## src/rtl/mmio_gpio.sv

```systemverilog
// Memory-mapped GPIO: LED register, synchronised and debounced switches and
// buttons, and sticky button-press flags cleared by writing 1.
module mmio_gpio #(
  parameter int LED_W    = 16,
  parameter int SW_W     = 16,
  parameter int BTN_N    = 4,
  parameter int DEBOUNCE = 100000
) (
  input  logic              clock,
  input  logic              reset,
  input  logic [3:0]        io_bus_addr,
  input  logic              io_bus_wrEn,
  input  logic [31:0]       io_bus_wrData,
  input  logic              io_bus_rdEn,
  output logic [31:0]       io_bus_rdData,
  input  logic [SW_W-1:0]   io_switches,
  input  logic [BTN_N-1:0]  io_buttons,
  output logic [LED_W-1:0]  io_leds
);

  localparam int IN_W  = SW_W + BTN_N;
  localparam int CNT_W = $clog2(DEBOUNCE) + 1;
  localparam logic [CNT_W-1:0] CNT_MAX = CNT_W'(DEBOUNCE - 1);

  typedef enum logic [1:0] {
    REG_LED    = 2'd0,
    REG_SW     = 2'd1,
    REG_BTN    = 2'd2,
    REG_BTNCLR = 2'd3
  } reg_sel_e;

  // Switches and buttons share one input path: buttons occupy the upper bits.
  logic [IN_W-1:0]  w_raw;
  logic [IN_W-1:0]  r_s1, r_s2, r_stable, w_stable_nxt;
  logic [CNT_W-1:0] r_cnt     [IN_W];
  logic [CNT_W-1:0] w_cnt_nxt [IN_W];

  logic [LED_W-1:0] r_leds;
  logic [BTN_N-1:0] r_flags, w_flag_set, w_flag_clr;
  logic [BTN_N-1:0] w_btn;
  logic [SW_W-1:0]  w_sw;
  logic [31:0]      r_rd_data, w_rd_mux;
  reg_sel_e         w_sel;
  logic             w_unused_bits;

  assign w_raw = {io_buttons, io_switches};
  assign w_sel = reg_sel_e'(io_bus_addr[3:2]);
  assign w_sw  = r_stable[SW_W-1:0];
  assign w_btn = r_stable[IN_W-1:SW_W];

  // Byte-lane bits and unmapped write bits are deliberately ignored.
  assign w_unused_bits = &{io_bus_addr[1:0], io_bus_wrData};

  // NOTE: every combinational output gets a default before any branch so no latch is inferred.
  always_comb begin
    w_stable_nxt = r_stable;
    for (int i = 0; i < IN_W; i++) begin
      w_cnt_nxt[i] = '0;
      if (r_s2[i] != r_stable[i]) begin
        if (r_cnt[i] == CNT_MAX) begin
          w_stable_nxt[i] = r_s2[i];
        end else begin
          w_cnt_nxt[i] = r_cnt[i] + CNT_W'(1);
        end
      end
    end
  end

  // A flag sets on the same edge the debounced button rises; set beats clear.
  assign w_flag_set = w_stable_nxt[IN_W-1:SW_W] & ~w_btn;
  assign w_flag_clr = (io_bus_wrEn && (w_sel == REG_BTNCLR)) ?
                      io_bus_wrData[16 +: BTN_N] : '0;

  always_comb begin
    w_rd_mux = '0;
    case (w_sel)
      REG_LED:    w_rd_mux[LED_W-1:0] = r_leds;
      REG_SW:     w_rd_mux[SW_W-1:0]  = w_sw;
      REG_BTN: begin
        w_rd_mux[BTN_N-1:0]  = w_btn;
        w_rd_mux[16 +: BTN_N] = r_flags;
      end
      REG_BTNCLR: w_rd_mux[16 +: BTN_N] = r_flags;
      default:    w_rd_mux = '0;
    endcase
  end

  // NOTE: sequential state uses non-blocking assignments so all flops update together.
  always_ff @(posedge clock) begin
    if (reset) begin
      r_s1      <= '0;
      r_s2      <= '0;
      r_stable  <= '0;
      r_leds    <= '0;
      r_flags   <= '0;
      r_rd_data <= '0;
      // NOTE: the counter array is small flop storage, so it is reset element by element.
      for (int i = 0; i < IN_W; i++) begin
        r_cnt[i] <= '0;
      end
    end else begin
      r_s1     <= w_raw;
      r_s2     <= r_s1;
      r_stable <= w_stable_nxt;
      for (int i = 0; i < IN_W; i++) begin
        r_cnt[i] <= w_cnt_nxt[i];
      end
      if (io_bus_wrEn && (w_sel == REG_LED)) begin
        r_leds <= io_bus_wrData[LED_W-1:0];
      end
      r_flags   <= (r_flags & ~w_flag_clr) | w_flag_set;
      r_rd_data <= io_bus_rdEn ? w_rd_mux : 32'h0;
    end
  end

  assign io_leds       = r_leds;
  assign io_bus_rdData = r_rd_data;

endmodule

```

## config.mk

```make
export PLATFORM = asap7
export DESIGN_NAME = mmio_gpio
export DESIGN_NICKNAME = d
export VERILOG_FILES = /design/src/rtl/mmio_gpio.sv
export SDC_FILE = /design/constraint.sdc
export NUM_CORES = 1
export LEC_CHECK = 0
export BUFFER_PORTS_ARGS = -buffer_cell BUFx3_ASAP7_75t_R
export CAP_MARGIN = 20
export CORE_MARGIN = 1.2
export CORE_UTILIZATION = 60
export CORNER = BC
export CTS_CLUSTER_DIAMETER = 25
export CTS_CLUSTER_SIZE = 20
export DETAILED_ROUTE_END_ITERATION = 8
export HOLD_SLACK_MARGIN = 12.0
export PLACE_DENSITY = 0.77
export SYNTH_ARGS = -nofsm -noshare
export SYNTH_HDL_FRONTEND = slang
export SYNTH_SLANG_ARGS = --single-unit
```

## constraint.sdc

```tcl
# times in ps, capacitances in fF
create_clock -name clock -period 300 [get_ports clock]
set_clock_uncertainty 15 [all_clocks]
set_input_delay 15 -clock clock [delete_from_list [all_inputs] [get_ports clock]]
set_output_delay 15 -clock clock [all_outputs]
set_load 5 [all_outputs]
```

* After elaboration in Yosys (flattened, before gate mapping)
Memory sizes are Yosys's and may differ from the RTL's.
Index checks and enable logic that the tools add are counted.
** Word-level totals
- Logic and storage cells :: 211
- Bits in writable memories :: 360
- Memories :: 1
- Output and inout port bits :: 48
- Flip-flop bits (word level) :: 112
** Memory list
- r_cnt :: words 20, bits a word 18, rd ports 20, clocked after memory_dff 0, write ports 20, RTL line 35 : logic [CNT_W-1:0] r_cnt [IN_W];
** Cells by class
- $add $sub $neg :: 20
- Equal/unequal tests :: 43
- Reduce and logical (&&, ||, !) cells :: 22
- Bitwise gates (word level) :: 27
- Mux-type cells :: 74
** Operators by type and width (number)
- $mux W18 :: 60
- $add A18 B1 Y18 const B :: 20
- $eq A18 B17 Y1 const B :: 20
- $reduce_and A2 Y1 :: 16
- $pmux W12 S2 :: 1
- $ne A1 B1 Y1 :: 20
- $or A1 B1 Y1 :: 20
- $pmux W4 S3 :: 1
- $mux W1 :: 11
- $and A4 B4 Y4 :: 2
- $not A4 Y4 :: 2
- $eq A2 B2 Y1 const B :: 2
- $mux W4 :: 1
- $or A4 B4 Y4 :: 1
- $reduce_or A2 Y1 :: 2
- $reduce_or A3 Y1 :: 1
- $eq A2 B1 Y1 const B :: 1
- $logic_and A1 B1 Y1 :: 2
- $logic_not A2 Y1 :: 1
- $not A1 Y1 :: 2

* Logic depth before layout (Yosys ltp)
Gate-level depths: netlist of run 1.
- Depth in word-level cells :: 6
- Mapped depth :: 8
- Gate-level depth less buffers :: 5

* Least setup slack after synthesis of run 1
Ideal clock, no wire load.
- Path kind :: register to register
- Start point :: memory r_cnt[3][18] (netlist bit)
- End point :: memory r_cnt[3][34] (netlist bit)
- Arrival :: 224.9 ps
- Path slack :: 45.1 ps
- Required time :: 270.0 ps
- Stages on the path, launching flop included :: 7
- Cells stage by stage :: DFFHQNx1 OR5x2 OR5x1 BUFx6f OR5x1 XOR2x2 AND2x2
** RTL lines (RTL line)
- start, declared :: 35

==> impl_results.md, run 1 <==
- Pre-antenna DRT Iters: 4
- Rel. slew slack: 0.616
- Clock share of power: 0.375
- Simple-Gate Fraction of Synth Area: 0.359
- Final Hold Vio Count: 0
- Final Max Tran Viols: 0
- Worst slew pin tran: 123 ps
- Post-DP HPWL: 2910 um
- Initial core utilization: 0.606
- Fin area: 315 sq um
- Final std cells w/o fill: 2487
- Min Hold Slack: 14.1 ps
- Post-CTS Repair Setup Buffers: 0
- Synth cell types: 29
- Register Area: 134 sq um
- Async SR Flop Fraction: 0
- CTS tree: built
- Cell chosen for the clock root: BUFx8
- Adder-cell area share of the yosys netlist: 0
- # DRC: 0
- Final Util: 0.688
- Via total after detailed routing: 17855
- Chip Height: 23.9 um
- Grt ovf: 0
- Type of origin of the critical path: flop
- CP required: 350 ps
- GRT Total Usage: 0.0947
- IO Pins: 108
- Psw: 863 uW
- Kind of critical path: reg2reg
- Commonest non-fill, non-tap cell in the layout: DFFHQNx1
- Clk slew on worst S/H paths: 13 ps
- Part of the cycle the worst path needs: 0.876
- Vias per inst: 7.18
- Sw Share: 0.211
- Nets: 2390
- Mean Syn Cell Area: 0.140 sq um
- Largest net degree at the start of global routing: 30
- Avg WL per Cell: 1.82 um
- Xor/xnor share of the synthesized area: 0.0579
- Clock Latency Late Sink: 76 ps
- Area growth, synth to finish: 13.6%
- Reg power frac: 0.573
- DRT antenna net count: 0
- Crit Path Max Fanout: 10
- Internal Power: 3230 uW
- Core area: 457 sq um
- Complex-gate fraction of the synthesized area: 0.0618
- Synth warnings: 1
- PwrDens: 13000 nW/um^2
- Peak supply drop: 8940 uV
- Clock net sink count: 460
- Wirelength, routed: 4540 um
- Status: finished clean
- Seq/Total Area, Yosys: 0.484
- DR iter-0 viols: 403
- Unrepaired setup endpoints after global routing: false
- Class of the worst hold path: reg2reg
- IO Port Bufs: 81
- CP Capture Type: flop
- Vias in the first global route: 17232
- Fillers: 2129
- Setup TNS: 0 ps
- CTS H-tree depth: 1
- Largest family of logic cells by synthesized area: simple AND/OR/NAND/NOR gates
- # diodes: 0
- Worst EP arrival: 313 ps
- GPL Wtd Cong: 0.537
- Placed cell areas: 285 sq um
- Final critical-path required period: 263 ps
- Post-Synthesis Cells: 1978
- Fmax achieved: 3810 MHz
- Final setup violation count: 0
- Leakage power: 0.198 uW
- Mapped Area: 277 sq um
- Post-Place Cells: 2165
- Die X: 23.9 um
- Full die area: 571 sq um
- Rows: 79
- Share of layout cells above drive strength 1: 0.346
- MaxCap Viol Count: 0
- Most frequent cells in the layout: 460 x DFFHQNx1, 295 x BUFx2, 273 x AND3x1, 239 x NAND2x1, 132 x OR3x1
- Max Root-Sink Buffers: 3
- First-pass GRT wire length: 7560 um
- Multi-input logic area: 133 sq um
- Yosys reg bits: 460
- TritonCTS Buffers: 26
- Ys flop type: DFFHQNx1
- Combinational power share: 0.051
-- cells in the mapped netlist (2+ instances only) --
cell type / n / area share
DFFHQNx1: 460 / 0.48
AND3x1: 273 / 0.086
NAND2x1: 239 / 0.075
OR3x1: 132 / 0.042
AND2x2: 120 / 0.038
INVx1: 105 / 0.017
OR2x2: 87 / 0.027
XOR2x2: 87 / 0.050
BUFx2: 75 / 0.020
OAI21x1: 75 / 0.032
OR4x1: 72 / 0.027
OA211x2: 61 / 0.026
NOR2x1: 46 / 0.015
OR5x1: 40 / 0.017
AND4x1: 39 / 0.014
AND5x1: 13 / 0.0055
NOR3x1: 13 / 0.0075
XNOR2x2: 13 / 0.0075
OA21x2: 6 / 0.0022
AOI21x1: 4 / 0.0017
OR4x2: 4 / 0.0017
BUFx3: 3 / 0.00095
OR2x4: 3 / 0.0013
AO21x1: 2 / 0.00063
OR3x4: 2 / 0.00095
-- power groups by stage --
stage	Clock (uW)	Sequential (uW)	Combinational (uW)
finish	1530	2350	210
global route	1610	2340	219
CTS	1550	2350	207
detailed placement	0	2420	130
global placement	0	2420	129
floorplan	0	2420	95.5
-- repair_timing --
| action | CTS | global route |
|---|---|---|
| endpoints found under the hold margin | 168 | 0 |
| resized for setup | 0 | 0 |
| endpoints found under the setup margin | 0 | 0 |
| hold buffers | 295 | 0 |
-- per-layer routing --
metal | wire [um] | share of wire | GRT usage | vias up
M1 | - | - | - | 7460
M2 | 1780 | 0.39 | 0.211 | 9688
M3 | 2360 | 0.52 | 0.211 | 594
M4 | 273 | 0.060 | 0.0161 | 113
M5 | 127 | 0.028 | 0.0190 | 0
M6 | 0 | 0 | 0 | 0
M7 | 0 | 0 | 0 | -
-- worst paths after layout --
path / start / to / slack, ps / cells past startpoint
setup / recovery: r_cnt[1][36] / r_cnt[1][52] / 37 / 5
hold / removal: r_s1[6] / r_s2[6] / 14 / 1
setup reg to reg: r_cnt[1][36] / r_cnt[1][52] / 37 / 5
hold reg to reg: r_s1[6] / r_s2[6] / 14 / 1
-- registers in the layout, indices dropped and copies added, names as in the netlist --
register / cells
r_cnt: 360
io_bus_rdData: 20
r_s1: 20
r_s2: 20
r_stable: 20
io_leds: 16
r_flags: 4
-- through the flow --
step                worst slack, ps  total power, uW
detailed placement             37.1             2550
finish                         37.3             4090
floorplan                      45.1             2510
CTS                            39.4             4110
global route                   29.3             4170
global placement               39.5             2550
-- cells by family after synthesis --
group                     after synthesis
and+or+nand+nor                      1085
other                                   1
DFF                                   460
AOI/OAI and AO/OA                     148
buffers and inverters                 184
xor gates and xnor gates              100
-- worst max-delay path, cell delays in order (launching register included) --
cell	delay, ps
DFFHQNx1	48
OR5x1	47
OR5x1	61
OR3x1	37
XOR2x2	28
AND2x2	14
-- cell type report --
class                           instances  share of cell area
Multi-Input combinational cell       1333               0.421
Clock buffer                           27              0.0261
Inverter                              105              0.0146
Timing Repair Buffer                  392              0.0958
Tap cell                              158              0.0146
Tie cell                               12             0.00167
Sequential cell                       460               0.426
No activity file was read; power rests on OpenSTA's default activity.
==> inputs of run 2 (changes only) <==
--- a/config.mk
+++ b/config.mk
@@ -15,6 +15,8 @@
 export DETAILED_ROUTE_END_ITERATION = 8
 export HOLD_SLACK_MARGIN = 12.0
 export PLACE_DENSITY = 0.77
+export RECOVER_POWER = 100
 export SYNTH_ARGS = -nofsm -noshare
 export SYNTH_HDL_FRONTEND = slang
 export SYNTH_SLANG_ARGS = --single-unit
+export TNS_END_PERCENT = 10
==> impl_results.md, run 2 (synthesis gave the netlist of run 1 again) <==
- Psw: 863 uW
- Pre-antenna DRT Iters: 4
- Grt ovf: 0
- Sw Share: 0.211
- Internal Power: 3220 uW
- Area growth, synth to finish: 13.3%
- R2R cell count: 5
- Type of origin of the critical path: input pin
- Final Util: 0.687
- Avg WL per Cell: 1.83 um
- Vias per inst: 7.15
- Class of the worst hold path: reg2reg
- Clock net sink count: 460
- TritonCTS Buffers: 26
- Final Max Tran Viols: 0
- Clock Latency Late Sink: 76 ps
- # diodes: 0
- Hold-fix buffers, CTS: 295
- Max Root-Sink Buffers: 3
- Wirelength, routed: 4540 um
- Core area: 457 sq um
- Share of layout cells above drive strength 1: 0.345
- CTS resizes: 0
- GPL Wtd Cong: 0.537
- Reg power frac: 0.574
- CTS tree: built
- Setup TNS: 0 ps
- Leakage power: 0.196 uW
- Worst slew pin tran: 130 ps
- Kind of critical path: in2reg
- Initial core utilization: 0.606
- First-pass GRT wire length: 7560 um
- Peak supply drop: 8190 uV
- Fmax achieved: 3620 MHz
- Most frequent cells in the layout: 460 x DFFHQNx1, 345 x BUFx2, 273 x AND3x1, 239 x NAND2x1, 132 x OR3x1
- Placed cell areas: 285 sq um
- GRT Total Usage: 0.0947
- Die X: 23.9 um
- Rel. slew slack: 0.593
- Largest net degree at the start of global routing: 30
- Via total after detailed routing: 17785
- Worst Slack Setup Final: 23.7 ps
- Final Hold Vio Count: 0
- Unrepaired setup endpoints after global routing: false
- Part of the cycle the worst path needs: 0.921
- Final setup violation count: 0
- CTS H-tree depth: 1
- Fin area: 314 sq um
- IO Port Bufs: 81
- PwrDens: 13000 nW/um^2
- Clock share of power: 0.376
- Worst Hold Depth: 1
- Nets: 2390
- Pre-CTS setup slack: 37.1 ps
- CP Capture Type: flop
- Commonest non-fill, non-tap cell in the layout: DFFHQNx1
- Chip Height: 23.9 um
- Worst EP arrival: 323 ps
- Cell chosen for the clock root: BUFx8
- Status: finished clean
- Post-CTS Repair Setup Buffers: 0
- Post-Place Cells: 2165
- Post-DP HPWL: 2910 um
- CP required: 347 ps
- Most flop-heavy register: r_cnt
- # DRC: 0
- Rows: 79
- Final std cells w/o fill: 2487
- Full die area: 571 sq um
- Final critical-path required period: 276 ps
- DR iter-0 viols: 369
- Combinational power share: 0.050
- DRT antenna net count: 0
- IO Pins: 108
- Max reg flops: 360
- Crit Path Max Fanout: 21
- MaxCap Viol Count: 0
- Clk slew on worst S/H paths: 12 ps
- Vias in the first global route: 17232
==> run 2: cell count changes in the layout (fill, tap and decap cells not counted) <==
cell	change
BUFx2	+50
BUFx3	-48
BUFx6f	-2
INVx1	+1
INVx2	-1
OR4x1	+1
OR4x2	-1
==> run 2: worst paths after layout <==
kind,start,end,slack (ps)
setup / recovery,reset,r_cnt[1][60],24
hold / removal,r_s1[7],r_s2[7],14
setup reg to reg,r_cnt[1][36],r_cnt[1][52],37
hold reg to reg,r_s1[7],r_s2[7],14
==> run 2: power by group through the flow <==
stage	sequential [uW]	combinational [uW]	clock [uW]
4_1_cts	2350	207	1550
5_1_grt	2340	215	1610
2_1_floorplan	2420	95.5	0
3_5_place_dp	2420	130	0
3_3_place_gp	2420	129	0
6_report	2350	206	1530
==> run 2: area by class of cell <==
class	instances	area, sq um
clock buffers	27	8.22
fillers	2155	143
inverters	105	4.59
multi-input cells	1333	133
flip-flops and latches	460	134
well taps	158	4.61
tie cells	12	0.525
repair buffers	392	29.3
==> run 2: worst max-delay path: stages <==
cell and delay, ps:
BUFx2 11, BUFx2 12, BUFx2 13, BUFx2 13
BUFx2 12, BUFx2 34, INVx1 48, BUFx2 43
AND2x2 25, INVx1 8, NOR2x1 18, BUFx2 28
AND3x1 22
==> run 2: stage by stage <==
step | hold slack [ps] | total power (uW)
finish | 14.1 | 4090
global route | 14.2 | 4170
CTS | 12.2 | 4110
detailed placement | 13.1 | 2550
global placement | 13.1 | 2550
floorplan | 2.15 | 2510
==> run 2: per-layer routing <==
| metal | track usage | up-vias | wire length (um) |
|---|---|---|---|
| M7 | 0 | - | 0 |
| M6 | 0 | 0 | 0 |
| M5 | 0.0190 | 2 | 126 |
| M4 | 0.0161 | 114 | 278 |
| M3 | 0.211 | 561 | 2360 |
| M2 | 0.211 | 9648 | 1770 |
| M1 | - | 7460 | - |
==> inputs of run 3 (changes only) <==
==> constraint.sdc (replaced) <==
# times in ps, capacitances in fF
create_clock -name clock -period 270 [get_ports clock]
set_clock_uncertainty 15 [all_clocks]
set_input_delay 13.5 -clock clock [delete_from_list [all_inputs] [get_ports clock]]
set_output_delay 13.5 -clock clock [all_outputs]
set_load 5 [all_outputs]
==> impl_results.md, run 3 (synthesis gave the netlist of run 1 again) <==
- GPL Wtd Cong: 0.537
- GRT Total Usage: 0.0954
- CP cell instances: OR5x1, OR5x1, OR4x1, XOR2x2, AND2x2
- Pre-antenna DRT Iters: 4
- Clock Latency Late Sink: 76 ps
- Part of the cycle the worst path needs: 0.918
- CP required: 316 ps
- Post-DP HPWL: 2900 um
- Fmax achieved: 4030 MHz
- Avg WL per Cell: 1.81 um
- CP Capture Type: flop
- Commonest non-fill, non-tap cell in the layout: DFFHQNx1
- Worst EP arrival: 294 ps
- Full die area: 571 sq um
- Crit Path Max Fanout: 6
- Wirelength, routed: 4580 um
- Peak supply drop: 12500 uV
- Placed cell areas: 288 sq um
- Min Hold Slack: 14.8 ps
- IO Pins: 108
- Rel. slew slack: 0.668
- First-pass GRT wire length: 7610 um
- Status: finished clean
- Largest net degree at the start of global routing: 36
- Final std cells w/o fill: 2536
- Clk slew on worst S/H paths: 14 ps
- Via total after detailed routing: 18032
- Final setup violation count: 0
- Class of the worst hold path: reg2reg
- TritonCTS Buffers: 26
- Most frequent CP cell: OR5x1
- Max reg flops: 360
- Grt ovf: 0
- Initial core utilization: 0.606
- Cell chosen for the clock root: BUFx8
- CP max stage cell: DFFHQNx1
- M4 wire len: 281 um
- Unrepaired setup endpoints after global routing: false
- Multi-input logic area: 133 sq um
- Fin area: 318 sq um
- Pre-CTS setup slack: 23.5 ps
- IO Port Bufs: 81
- Max stage delay on crit path: 48 ps
- PwrDens: 14300 nW/um^2
- Critical path buffers and inverters: 0
- Leakage power: 0.201 uW
- Vias in the first global route: 17273
- Max layer used: M6
- Area growth, synth to finish: 14.6%
- Setup TNS: 0 ps
- Max Root-Sink Buffers: 3
- Vias per inst: 7.11
- Most flop-heavy register: r_cnt
- DRT antenna net count: 0
- # DRC: 0
- Share of layout cells above drive strength 1: 0.359
- Post-Place Cells: 2199
- DR iter-0 viols: 380
- Final Max Tran Viols: 0
- Chip Height: 23.9 um
- Post-CTS Repair Setup Buffers: 0
- Register Area: 134 sq um
- Die X: 23.9 um
- Type of origin of the critical path: flop
- Worst Slack Setup Final: 22.1 ps
- Final critical-path required period: 248 ps
- Delay-heaviest family, CP: simple AND/OR/NAND/NOR gates
- CTS resizes: 0
- # diodes: 0
- Most frequent cells in the layout: 460 x DFFHQNx1, 382 x BUFx2, 273 x AND3x1, 239 x NAND2x1, 132 x OR3x1
- Final Hold Vio Count: 0
- Clock net sink count: 460
- Routed length on M3: 2370 um
- Worst slew pin tran: 106 ps
- Core area: 457 sq um
- CTS tree: built
- WL M2: 1800 um
- Nets: 2439
- MaxCap Viol Count: 0
- Rows: 79
- Fillers: 2106
- Kind of critical path: reg2reg
- CTS H-tree depth: 1
## run 3: changes by cell type in the layout (fill, tap and decap cells not counted), sizes merged
cell,change
BUF,+49
## run 3: layer usage
metal	vias up	GRT usage
M3	640	0.209
M6	0	0
M1	7558	-
M4	111	0.0159
M7	-	0
M2	9721	0.218
M5	2	0.0185
## run 3: final cells by class
class / count / area share
flip-flops and latches: 460 / 0.422
multi-input cells: 1333 / 0.417
repair buffers: 441 / 0.104
clock buffers: 27 / 0.0259
inverters: 105 / 0.0145
well taps: 158 / 0.0145
tie cells: 12 / 0.00165
## run 3: path summary, 6_finish.rpt
kind / cells after the start / start / slack (ps) / end
setup / recovery: 5 / r_cnt[0][18] / 22 / r_cnt[0][33]
setup reg to reg: 5 / r_cnt[0][18] / 22 / r_cnt[0][33]
hold / removal: 1 / r_s1[17] / 15 / r_s2[17]
hold reg to reg: 1 / r_s1[17] / 15 / r_s2[17]
## run 3: power breakdown
group	total, uW	internal (uW)	switching (uW)
Sequential	2610	2590	15.7
Clock	1710	867	841
Combinational	238	131	107
Total	4550	3590	964
## run 3: repair_timing
action | 4_1_cts | 5_1_grt
endpoints found under the hold margin | 270 | 0
setup endpoints to repair | 0 | 0
hold buffers | 310 | 0
## run 3: stage by stage
step	total power, uW	utilization
3_3_place_gp	2840	0.630
4_1_cts	4580	0.697
3_5_place_dp	2840	0.630
5_1_grt	4640	0.695
6_report	4550	0.695
2_1_floorplan	2790	-
